--- src/rtl/seg_scan_driver.sv ---
// seg_scan_driver
// Time-multiplexed driver for a 4-digit, common-anode seven-segment display.
// The segment patterns and decimal points are captured once per frame, so
// a frame always shows one consistent value. Each digit slot starts with a
// short dark interval to prevent ghosting. Flagged digits can blink at a
// rate set in whole frames. Outputs are active-low and registered.

module seg_scan_driver #(
    parameter int SCAN_DIV     = 100000,
    parameter int BLANK_CYC    = 1000,
    parameter int BLINK_FRAMES = 125
) (
    input  logic        clk,
    input  logic        reset,
    input  logic [27:0] seg_array,
    input  logic [3:0]  dp,
    input  logic [3:0]  sel,
    input  logic        blink_en,
    input  logic        enable,
    output logic [7:0]  seg,
    output logic [3:0]  anode,
    output logic        frame_done
);

    localparam int CNT_W = (SCAN_DIV > 1) ? $clog2(SCAN_DIV) : 1;
    localparam int FR_W  = (BLINK_FRAMES > 1) ? $clog2(BLINK_FRAMES) : 1;

    localparam logic [CNT_W-1:0] SCAN_LAST  = CNT_W'(SCAN_DIV - 1);
    localparam logic [CNT_W-1:0] BLANK_LIM  = CNT_W'(BLANK_CYC);
    localparam logic [CNT_W-1:0] CNT_ZERO   = CNT_W'(0);
    localparam logic [CNT_W-1:0] CNT_ONE    = CNT_W'(1);
    localparam logic [FR_W-1:0]  FRAME_LAST = FR_W'(BLINK_FRAMES - 1);
    localparam logic [FR_W-1:0]  FR_ZERO    = FR_W'(0);
    localparam logic [FR_W-1:0]  FR_ONE     = FR_W'(1);

    logic [CNT_W-1:0] scan_cnt_r;
    logic [1:0]       digit_r;
    logic [FR_W-1:0]  frame_cnt_r;
    logic             blink_phase_r;
    logic [27:0]      pattern_snap_r;
    logic [3:0]       dp_snap_r;
    logic             frame_done_r;
    logic [7:0]       seg_r;
    logic [3:0]       anode_r;

    logic             scan_wrap_s;
    logic             frame_end_s;
    logic             in_blank_s;
    logic [6:0]       pat_s;
    logic             dp_bit_s;
    logic [3:0]       anode_on_s;
    logic             blink_sel_s;
    logic [7:0]       seg_nxt_s;
    logic [3:0]       anode_nxt_s;

    assign scan_wrap_s = (scan_cnt_r == SCAN_LAST);
    assign frame_end_s = scan_wrap_s && (digit_r == 2'd3);
    assign in_blank_s  = (scan_cnt_r < BLANK_LIM);

    // Slot timing: scan counter wraps each slot and advances the digit index
    always_ff @(posedge clk) begin
        if (reset) begin
            scan_cnt_r <= CNT_ZERO;
            digit_r    <= 2'd0;
        end else if (scan_wrap_s) begin
            scan_cnt_r <= CNT_ZERO;
            digit_r    <= digit_r + 2'd1;
        end else begin
            scan_cnt_r <= scan_cnt_r + CNT_ONE;
            digit_r    <= digit_r;
        end
    end

    // Capture the display contents at frame end so each frame is consistent
    always_ff @(posedge clk) begin
        if (reset) begin
            pattern_snap_r <= 28'd0;
            dp_snap_r      <= 4'd0;
        end else if (frame_end_s) begin
            pattern_snap_r <= seg_array;
            dp_snap_r      <= dp;
        end else begin
            pattern_snap_r <= pattern_snap_r;
            dp_snap_r      <= dp_snap_r;
        end
    end

    // Count frames and toggle the blink phase every BLINK_FRAMES frames
    always_ff @(posedge clk) begin
        if (reset) begin
            frame_cnt_r   <= FR_ZERO;
            blink_phase_r <= 1'b0;
        end else if (frame_end_s) begin
            if (frame_cnt_r == FRAME_LAST) begin
                frame_cnt_r   <= FR_ZERO;
                blink_phase_r <= ~blink_phase_r;
            end else begin
                frame_cnt_r   <= frame_cnt_r + FR_ONE;
                blink_phase_r <= blink_phase_r;
            end
        end else begin
            frame_cnt_r   <= frame_cnt_r;
            blink_phase_r <= blink_phase_r;
        end
    end

    // One-cycle frame_done pulse in the cycle after frame end
    always_ff @(posedge clk) begin
        if (reset) begin
            frame_done_r <= 1'b0;
        end else begin
            frame_done_r <= frame_end_s;
        end
    end

    // Select the snapshot pattern, dp bit, anode and blink flag of the current digit
    always_comb begin
        pat_s       = 7'd0;
        dp_bit_s    = 1'b0;
        anode_on_s  = 4'b1111;
        blink_sel_s = 1'b0;
        case (digit_r)
            2'd0: begin
                pat_s       = pattern_snap_r[27:21];
                dp_bit_s    = dp_snap_r[3];
                anode_on_s  = 4'b0111;
                blink_sel_s = sel[3];
            end
            2'd1: begin
                pat_s       = pattern_snap_r[20:14];
                dp_bit_s    = dp_snap_r[2];
                anode_on_s  = 4'b1011;
                blink_sel_s = sel[2];
            end
            2'd2: begin
                pat_s       = pattern_snap_r[13:7];
                dp_bit_s    = dp_snap_r[1];
                anode_on_s  = 4'b1101;
                blink_sel_s = sel[1];
            end
            2'd3: begin
                pat_s       = pattern_snap_r[6:0];
                dp_bit_s    = dp_snap_r[0];
                anode_on_s  = 4'b1110;
                blink_sel_s = sel[0];
            end
            default: begin
                pat_s       = 7'd0;
                dp_bit_s    = 1'b0;
                anode_on_s  = 4'b1111;
                blink_sel_s = 1'b0;
            end
        endcase
    end

    // Next output values: dark when disabled or in the anti-ghost window,
    // blanked segments with anode still driven during the blink-off phase
    always_comb begin
        anode_nxt_s = 4'b1111;
        seg_nxt_s   = 8'hFF;
        if (!enable || in_blank_s) begin
            anode_nxt_s = 4'b1111;
            seg_nxt_s   = 8'hFF;
        end else begin
            anode_nxt_s = anode_on_s;
            if (blink_en && blink_sel_s && blink_phase_r) begin
                seg_nxt_s = 8'hFF;
            end else begin
                seg_nxt_s = ~{dp_bit_s, pat_s};
            end
        end
    end

    // Registered display outputs
    always_ff @(posedge clk) begin
        if (reset) begin
            anode_r <= 4'b1111;
            seg_r   <= 8'hFF;
        end else begin
            anode_r <= anode_nxt_s;
            seg_r   <= seg_nxt_s;
        end
    end

    assign seg        = seg_r;
    assign anode      = anode_r;
    assign frame_done = frame_done_r;

endmodule

--- config.mk ---
export PLATFORM = ihp-sg13g2
export DESIGN_NAME = seg_scan_driver
export DESIGN_NICKNAME = d
export VERILOG_FILES = /design/src/rtl/seg_scan_driver.sv
export SDC_FILE = /design/constraint.sdc
export NUM_CORES = 1
export LEC_CHECK = 0
export BUFFER_PORTS_ARGS = -buffer_cell sg13g2_buf_2
export CORE_MARGIN = 22
export CORE_UTILIZATION = 55
export CTS_BUF_LIST = sg13g2_buf_4
export DETAILED_ROUTE_END_ITERATION = 8
export PLACE_DENSITY = 0.8
export REMOVE_ABC_BUFFERS = 1
export SLEW_MARGIN = 5
export SYNTH_ARGS = -nofsm -noshare
export SYNTH_HDL_FRONTEND = slang
export SYNTH_SLANG_ARGS = --single-unit
--- constraint.sdc ---
create_clock -name clk -period 2.12 [get_ports clk]
set_input_delay 0.212 -clock clk [delete_from_list [all_inputs] [get_ports clk]]
set_output_delay 0.212 -clock clk [all_outputs]
set_load 0.005 [all_outputs]
==> impl_metrics.json, run 1 <==
{
  "worst_slew_pin_slew_ns": 0.341,
  "antenna_cells": 0,
  "grt_max_degree": 17,
  "grt_pass1_vias": 2682,
  "path_class": "register to register",
  "status": "finished, violations left",
  "critPathMaxFanout": 8,
  "hold_viol_final": 0,
  "cts_tree": "done",
  "portBuffers": 52,
  "hold_buffers": 0,
  "antenna_found_initial": 0,
  "post-cts-setup-buffers": 0,
  "synthToLayoutAreaGrowth_pct": 20.9,
  "cp.required_ns": 2.27,
  "maxCapViolCount": 0,
  "start_util_pct": 57.1,
  "ys_ff_latch": 72,
  "fin_setup_tns_ns": 0,
  "finalMaxSlewViolations": 0,
  "dpl.cell_count": 469,
  "utilization_pct": 69.0,
  "die_y_um": 150,
  "grt_use_total_pct": 6.64,
  "pwr-share-seq_pct": 73.3,
  "tap_cells": 0,
  "violations": "max-fanout violations",
  "rows": 27,
  "syn_inst": 341,
  "drv_fanout": 1,
  "core_mm2": 0.0108,
  "die_w_um": 150,
  "postSynthAreaPerCell_um2": 18.0,
  "slew_headroom_pct": 86.4,
  "cts.clk_slew.worst_paths_ns": 0.04,
  "hpwl_um": 8310,
  "routed_wl_um": 10400,
  "cts_buffer_depth": 2,
  "overflow": 0,
  "place_congestion": 0.532,
  "power.share.clock_pct": 24.4,
  "finalNonFillerCells": 494,
  "drive_gt1_share_pct": 14.4,
  "multi_input_area_mm2": 0.00239,
  "cp.arrival_ns": 1.82,
  "powerDensity_mw_per_mm2": 332,
  "setup.worst_path.start_class": "register",
  "min_period_over_period_pct": 79.0,
  "fill_cells": 514,
  "cts_max_level": 4,
  "crit_path_end_kind": "register",
  "p_switching_mw": 0.338,
  "dpl_cell_area_mm2": 0.00715,
  "cts_resized": 0,
  "yosysSeqAreaShare_pct": 57.3,
  "drc": 0,
  "ios": 53,
  "fin_nets": 528,
  "numCtsBuffers": 17,
  "fin_area_mm2": 0.00744,
  "clk_latency_ns": 0.28,
  "irDropWorstVdd_mv": 3.32,
  "netlist_area_mm2": 0.00615,
  "ant_nets": 0,
  "clock.fmax_ghz": 0.597,
  "dieArea_mm2": 0.0224,
  "wl_per_cell_um": 21.1,
  "ys_types": 28,
  "cts-root-buf": "buf_4",
  "p_comb_share_pct": 2.4,
  "skew_ns": 0.00660,
  "vias": 2587,
  "min_period_ns": 1.68,
  "internal_power_mw": 2.13,
  "hold_ws_ns": 0.105,
  "drt-initial-drc-count": 117,
  "p_sw_share_pct": 13.7,
  "p_leak_nw": 241,
  "via_per_inst": 5.24,
  "finalSetupViolCount": 0,
  "ys_warn_count": 1,
  "regArea_mm2": 0.00353,
  "min_path_type": "primary input to register",
  "grt_pass1_wl_um": 16400,
  "rsz0062_at_grt": "no",
  "reg2reg_slack_ns": 0.44,
  "first_pass_iters": 4,
  "cts_sinks": 72
}
## per-layer routing
metal	vias to the layer above	track usage, %	wire length (um)
Metal2	1091	17.5	5890
Metal5	-	0	0
Metal4	0	0	187
Metal3	45	10.0	4320
Metal1	1451	-	-
## through the flow
step | power (mW) | worst slack [ns]
3_5_place_dp | 1.89 | 0.459
5_1_grt | 2.54 | 0.243
6_report | 2.47 | 0.445
3_3_place_gp | 1.89 | 0.555
2_1_floorplan | 1.85 | 0.369
4_1_cts | 2.49 | 0.442
## worst paths after layout
path / start / endpoint / cells past startpoint
setup / recovery: scan_cnt_r[0]$_SDFF_PP0_ / pattern_snap_r[3]$_SDFFE_PP0P_ / 7
hold / removal: seg_array[6] / pattern_snap_r[6]$_SDFFE_PP0P_ / 3
setup reg to reg: scan_cnt_r[0]$_SDFF_PP0_ / pattern_snap_r[3]$_SDFFE_PP0P_ / 7
hold reg to reg: pattern_snap_r[26]$_SDFFE_PP0P_ / pattern_snap_r[26]$_SDFFE_PP0P_ / 2
## power by group through the flow
| stage | clock (mW) | sequential (mW) | combinational [mW] |
|---|---|---|---|
| 2_1_floorplan | 0 | 1.83 | 0.0192 |
| 3_3_place_gp | 0 | 1.83 | 0.0554 |
| 3_5_place_dp | 0 | 1.83 | 0.0557 |
| 4_1_cts | 0.621 | 1.81 | 0.0562 |
| 5_1_grt | 0.667 | 1.81 | 0.0654 |
| 6_report | 0.602 | 1.81 | 0.0585 |
## layout by cell type (no fill, tap or decap), types with 6 or more instances in the layout
cell type,count
nor3_1,11
nand2b_1,10
nor2b_1,6
mux4_1,9
nand4_1,6
dfrbpq_1,72
xnor2_1,12
o21ai_1,8
a21oi_1,41
nand3_1,7
buf_2,52
buf_4,17
nor2_1,28
nand2_1,78
tiehi,72
buf_1,23
inv_1,21
## synth_stat cells
master	n	area share, %
nor2b_1	6	0.88
o21ai_1	8	1.2
and4_1	1	0.24
mux4_1	9	5.6
nor4_2	1	0.35
or2_1	2	0.29
tiehi	1	0.12
inv_1	13	1.2
mux2_1	1	0.29
xor2_1	5	1.2
nand3_1	7	1.0
buf_8	1	0.38
buf_1	12	1.4
nor4_1	3	0.53
nand2b_1	10	1.5
nand2_1	78	9.2
nor2_1	28	3.3
dfrbpq_1	72	57
nor3_2	1	0.27
nor3_1	11	1.6
a21oi_1	41	6.0
buf_2	5	0.74
nand3b_1	2	0.41
nand4_1	6	1.1
xnor2_1	12	2.8
or4_1	1	0.24
or3_1	3	0.62
a221oi_1	1	0.24
## flip-flops by register name, indices dropped and copies added, names as in the netlist
name,cells
frame_done,1
seg,8
scan_cnt_r,17
anode,4
blink_phase_r,1
digit_r,2
dp_snap_r,4
frame_cnt_r,7
pattern_snap_r,28
## critical path, cell delays in order (launching register included)
cell and delay, ns:
dfrbpq_1 0.25, and4_1 0.20, nand4_1 0.30, nor3_2 0.21, buf_1 0.20, buf_1 0.19, nand2_1 0.10, a21oi_1 0.10
## final cells by class
cell class,count,share of cell area (%)
inverter,13,0.951
clock inverter,8,0.585
timing repair buffer,75,8.58
clock buffer,17,3.32
tie,72,7.02
multi-input combinational,237,32.1
sequential,72,47.4
## cells by family (layout without fill, tap and decap cells)
| family | count (synthesis) | after routing | share of synthesized area [%] |
|---|---|---|---|
| buffers and inverters | 31 | 113 | 3.69 |
| XOR/XNOR | 17 | 17 | 4.01 |
| AO/OA/AOI/OAI | 50 | 50 | 7.46 |
| AND/OR/NAND/NOR | 160 | 160 | 21.5 |
| other | 1 | 72 | 0.118 |
| multiplexers | 10 | 10 | 5.87 |
| flip-flops | 72 | 72 | 57.3 |
Power figures use the tool's default switching activity.
==> run 2, diff against run 1 <==
- clock period: 2.12 -> 1.7 ns (I/O delays scaled with it)
==> run 2 against run 1 <==
Compared with the run above: cell count is 0.20% higher; register-to-register slack got worse by 0.20 ns; largest cell class unchanged; the flow still finishes with violations (max-fanout violations); clock power increased by 26%; worst hold slack got worse by 0.041 ns; die area is the same.
==> impl_metrics.json, run 2 (synthesized netlist as in run 1, its figures left out) <==
{
  "slew_headroom_pct": 88.4,
  "start_util_pct": 57.1,
  "fill_cells": 531,
  "path_class": "register to register",
  "min_path_type": "primary input to register",
  "ant_nets": 0,
  "maxCapViolCount": 0,
  "skew_ns": 0.00727,
  "fin_area_mm2": 0.00745,
  "setup.worst_path.start_class": "register",
  "core_mm2": 0.0108,
  "largest_reg_flops": 28,
  "fin_nets": 529,
  "antenna_found_initial": 0,
  "setup_slack_ns": 0.240,
  "dr_wl_metal4_um": 196,
  "drc": 0,
  "cts_resized": 0,
  "crit_path_end_kind": "register",
  "dieArea_mm2": 0.0224,
  "portBuffers": 52,
  "grt_use_total_pct": 6.52,
  "cts_max_level": 4,
  "critPathMaxFanout": 8,
  "fin_setup_tns_ns": 0,
  "place_congestion": 0.534,
  "hold_ws_ns": 0.0639,
  "layout_common_cells": "78 x nand2_1, 72 x dfrbpq_1, 72 x tiehi",
  "via_per_inst": 5.23,
  "die_y_um": 150,
  "powerDensity_mw_per_mm2": 414,
  "rsz0062_at_grt": "no",
  "wl_per_cell_um": 20.5,
  "hpwl_um": 8000,
  "hold_viol_final": 0,
  "violations": "max-fanout violations",
  "min_period_over_period_pct": 85.9,
  "overflow": 0,
  "hold_buffers": 0,
  "cts_sinks": 72,
  "antenna_cells": 0,
  "finalMaxSlewViolations": 0,
  "dpl.cell_count": 470,
  "critical_path.most_common_cell": "buf_1",
  "slowest_delay_ns": 0.24,
  "routed_wl_um": 10200,
  "grt_max_degree": 17,
  "clk_latency_ns": 0.28,
  "synthToLayoutAreaGrowth_pct": 21.1,
  "drv_fanout": 1,
  "drive_gt1_share_pct": 14.5,
  "mostFrequentLayoutCell": "nand2_1",
  "rows": 27,
  "status": "finished, violations left",
  "finalNonFillerCells": 495,
  "reg2reg_depth": 7,
  "post-cts-setup-buffers": 0,
  "ios": 53,
  "top_register": "pattern_snap_r",
  "dr_wl_metal3_um": 4310,
  "holdPathStages": 3,
  "die_w_um": 150,
  "power_mw": 3.09,
  "cts_tree": "done",
  "p_leak_nw": 235,
  "numCtsBuffers": 17,
  "first_pass_iters": 4,
  "irDropWorstVdd_mv": 3.82,
  "cp.arrival_ns": 1.62,
  "grt_pass1_wl_um": 16400,
  "path_cells": "and4_1 > nand4_1 > or3_1 > buf_1 > buf_1 > nand2_1 > a21oi_1",
  "grt_pass1_vias": 2753,
  "vias": 2588,
  "slowest_stage": "dfrbpq_1",
  "place_ws_ns": 0.277,
  "min_period_ns": 1.46,
  "cts-root-buf": "buf_4",
  "routedLengthmetal2_um": 5640,
  "drt-initial-drc-count": 118,
  "cts.clk_slew.worst_paths_ns": 0.04,
  "clock.fmax_ghz": 0.685,
  "finalSetupViolCount": 0,
  "cts_buffer_depth": 2,
  "worst_slew_pin_slew_ns": 0.292,
  "tap_cells": 0,
  "utilization_pct": 69.1,
  "dpl_cell_area_mm2": 0.00716,
  "cp.required_ns": 1.85
}
==> run 2: power by group <==
part	switching (mW)	internal (mW)
combinational	0.0418	0.0298
clock	0.383	0.378
sequential	0.00433	2.25
==> run 2: final timing paths <==
| kind | start | end | slack, ns |
|---|---|---|---|
| worst max-delay path | scan_cnt_r[0]$_SDFF_PP0_ | pattern_snap_r[14]$_SDFFE_PP0P_ | 0.24 |
| worst min-delay path | seg_array[1] | pattern_snap_r[1]$_SDFFE_PP0P_ | 0.06 |
| worst max register to register | scan_cnt_r[0]$_SDFF_PP0_ | pattern_snap_r[14]$_SDFFE_PP0P_ | 0.24 |
| worst min register to register | dp_snap_r[0]$_SDFFE_PP0P_ | dp_snap_r[0]$_SDFFE_PP0P_ | 0.30 |
==> run 2: critical path, delay by kind of cell, from the launching register on <==
kind / cells / cell delay (ns)
flip-flops: 1 / 0.24
AO/OA/AOI/OAI: 1 / 0.06
AND/OR/NAND/NOR: 4 / 0.69
buffers and inverters: 2 / 0.34
==> run 2: layer usage <==
| metal | track usage, % | share of wire, % |
|---|---|---|
| Metal4 | 0 | 1.9 |
| Metal5 | 0 | 0 |
| Metal2 | 17.0 | 56 |
| Metal3 | 9.97 | 42 |
==> run 2: layout make-up <==
cell class	instances	area [um^2]	area share (%)
clock inverter	8	43.5	0.585
timing repair buffer	76	648	8.69
multi-input combinational	237	2390	32.1
tie	72	523	7.01
clock buffer	17	247	3.31
sequential	72	3530	47.3
inverter	13	70.8	0.950
==> run 3, diff against run 2 <==
- BUFFER_PORTS_ARGS: -buffer_cell sg13g2_buf_2 -> -buffer_cell sg13g2_buf_4
==> run 3 against run 2 <==
Compared with the run above: the run still ends with max-fanout violations unresolved; wire length is 3.4% higher; maximum frequency is 4.3% lower; final area is 4.2% higher; via count is 1.4% higher; die area stayed put; worst hold slack worse by 0.012 ns; register-to-register slack worse by 0.07 ns.
==> impl_metrics.json, run 3 (synthesized netlist as in run 1, its figures left out) <==
{
  "status": "finished, violations left",
  "violations": "max-fanout violations",
  "dpl_cell_area_mm2": 0.00747,
  "min_period_over_period_pct": 89.7,
  "drt-initial-drc-count": 85,
  "first_pass_iters": 4,
  "path_class": "register to register",
  "p_leak_nw": 229,
  "multi_input_area_mm2": 0.00239,
  "antenna_cells": 0,
  "largest_reg_flops": 28,
  "cts-root-buf": "buf_4",
  "irDropWorstVdd_mv": 5.18,
  "clock.fmax_ghz": 0.656,
  "powerDensity_mw_per_mm2": 400,
  "maxCapViolCount": 0,
  "reg2reg_slack_ns": 0.17,
  "holdPathStages": 2,
  "cp.required_ns": 1.85,
  "numCtsBuffers": 17,
  "ant_nets": 0,
  "critical_path.most_common_cell": "buf_1",
  "critical_path_buf_inv_count": 2,
  "fin_area_mm2": 0.00776,
  "core_mm2": 0.0108,
  "tap_cells": 0,
  "die_w_um": 150,
  "layout_common_cells": "78 x nand2_1, 72 x dfrbpq_1, 72 x tiehi, 72 x buf_4, 41 x a21oi_1",
  "slew_headroom_pct": 84.7,
  "critPathTopFamily": "simple AND/OR/NAND/NOR gates",
  "reg2reg_depth": 7,
  "path_cells": "nor4_2 > nand4_1 > nor3_2 > buf_1 > buf_1 > nand2_1 > a21oi_1",
  "cts_sinks": 72,
  "dr_wl_metal4_um": 172,
  "cp_num_cells": 7,
  "drc": 0,
  "start_util_pct": 57.1,
  "antenna_found_initial": 0,
  "place_congestion": 0.531,
  "slowest_delay_ns": 0.30,
  "setup.worst_path.start_class": "register",
  "min_period_ns": 1.53,
  "clk_latency_ns": 0.29,
  "finalSetupViolCount": 0,
  "dr_wl_metal3_um": 4490,
  "worst_slew_pin_slew_ns": 0.385,
  "grt_pass1_vias": 2716,
  "hpwl_um": 8230,
  "drive_gt1_share_pct": 15.3,
  "cp.arrival_ns": 1.68,
  "post-cts-setup-buffers": 0,
  "cts_buffer_depth": 2,
  "hold_viol_final": 0,
  "power_mw": 3.11,
  "routedLengthmetal2_um": 5840,
  "die_y_um": 150,
  "vias": 2624,
  "via_per_inst": 5.29,
  "fin_nets": 530,
  "fill_cells": 477,
  "portBuffers": 52,
  "synthToLayoutAreaGrowth_pct": 26.2,
  "ios": 53,
  "mostFrequentLayoutCell": "nand2_1",
  "cts_max_level": 4,
  "setup_slack_ns": 0.175,
  "min_path_type": "primary input to register",
  "cts_resized": 0,
  "wl_per_cell_um": 21.2,
  "overflow": 0,
  "dieArea_mm2": 0.0224,
  "skew_ns": 0.00691,
  "top_register": "pattern_snap_r",
  "rsz0062_at_grt": "no",
  "cts_tree": "done",
  "critPathMaxFanout": 8,
  "routed_wl_um": 10500,
  "slowest_stage": "nand4_1",
  "finalNonFillerCells": 496,
  "regArea_mm2": 0.00353,
  "drv_fanout": 1,
  "hold_buffers": 0,
  "grt_use_total_pct": 6.70,
  "dpl.cell_count": 471,
  "rows": 27,
  "place_ws_ns": 0.195,
  "crit_path_end_kind": "register",
  "cts.clk_slew.worst_paths_ns": 0.04,
  "finalMaxSlewViolations": 0,
  "utilization_pct": 72.0,
  "grt_max_degree": 17,
  "grt_pass1_wl_um": 16600
}
[run 3: worst register-to-register path, stage delays in order, from the launching register on]
cell and delay [ns]:
dfrbpq_1 0.21, nor4_2 0.18, nand4_1 0.30, nor3_2 0.13, buf_1 0.19, buf_1 0.19, nand2_1 0.10, a21oi_1 0.09
[run 3: layout make-up]
cell class,instances,share of cell area [%]
clock buffers,17,3.18
clock inverters,8,0.561
multi-input cells,237,30.8
inverters,13,0.911
repair buffers,77,12.4
tie cells,72,6.73
flip-flops and latches,72,45.4
[run 3: report_power, final]
part,internal (mW),switching (mW)
Clock,0.377,0.381
Sequential,2.25,0.00473
Combinational,0.0499,0.0437
Total,2.68,0.429
[run 3: layer usage]
metal   GRT usage [%]  vias up  share of wire, %
Metal1              -     1445                 -
Metal2           17.2     1140                56
Metal3           10.4       39                43
Metal4              0        0               1.6
Metal5              0        -                 0
[run 3: final timing paths]
path | from | end
hold reg to reg | pattern_snap_r[19]$_SDFFE_PP0P_ | pattern_snap_r[19]$_SDFFE_PP0P_
setup reg to reg | scan_cnt_r[11]$_SDFF_PP0_ | pattern_snap_r[7]$_SDFFE_PP0P_
hold / removal | reset | pattern_snap_r[4]$_SDFFE_PP0P_
setup / recovery | scan_cnt_r[11]$_SDFF_PP0_ | pattern_snap_r[7]$_SDFFE_PP0P_
[run 3: per-stage QoR]
stage	TNS, ns	hold slack, ns
finish	0	0.0522
detailed placement	0	0.287
floorplan	-0.0663	0.223
global route	0	0.0209
global placement	0	0.279
CTS	0	0.0378
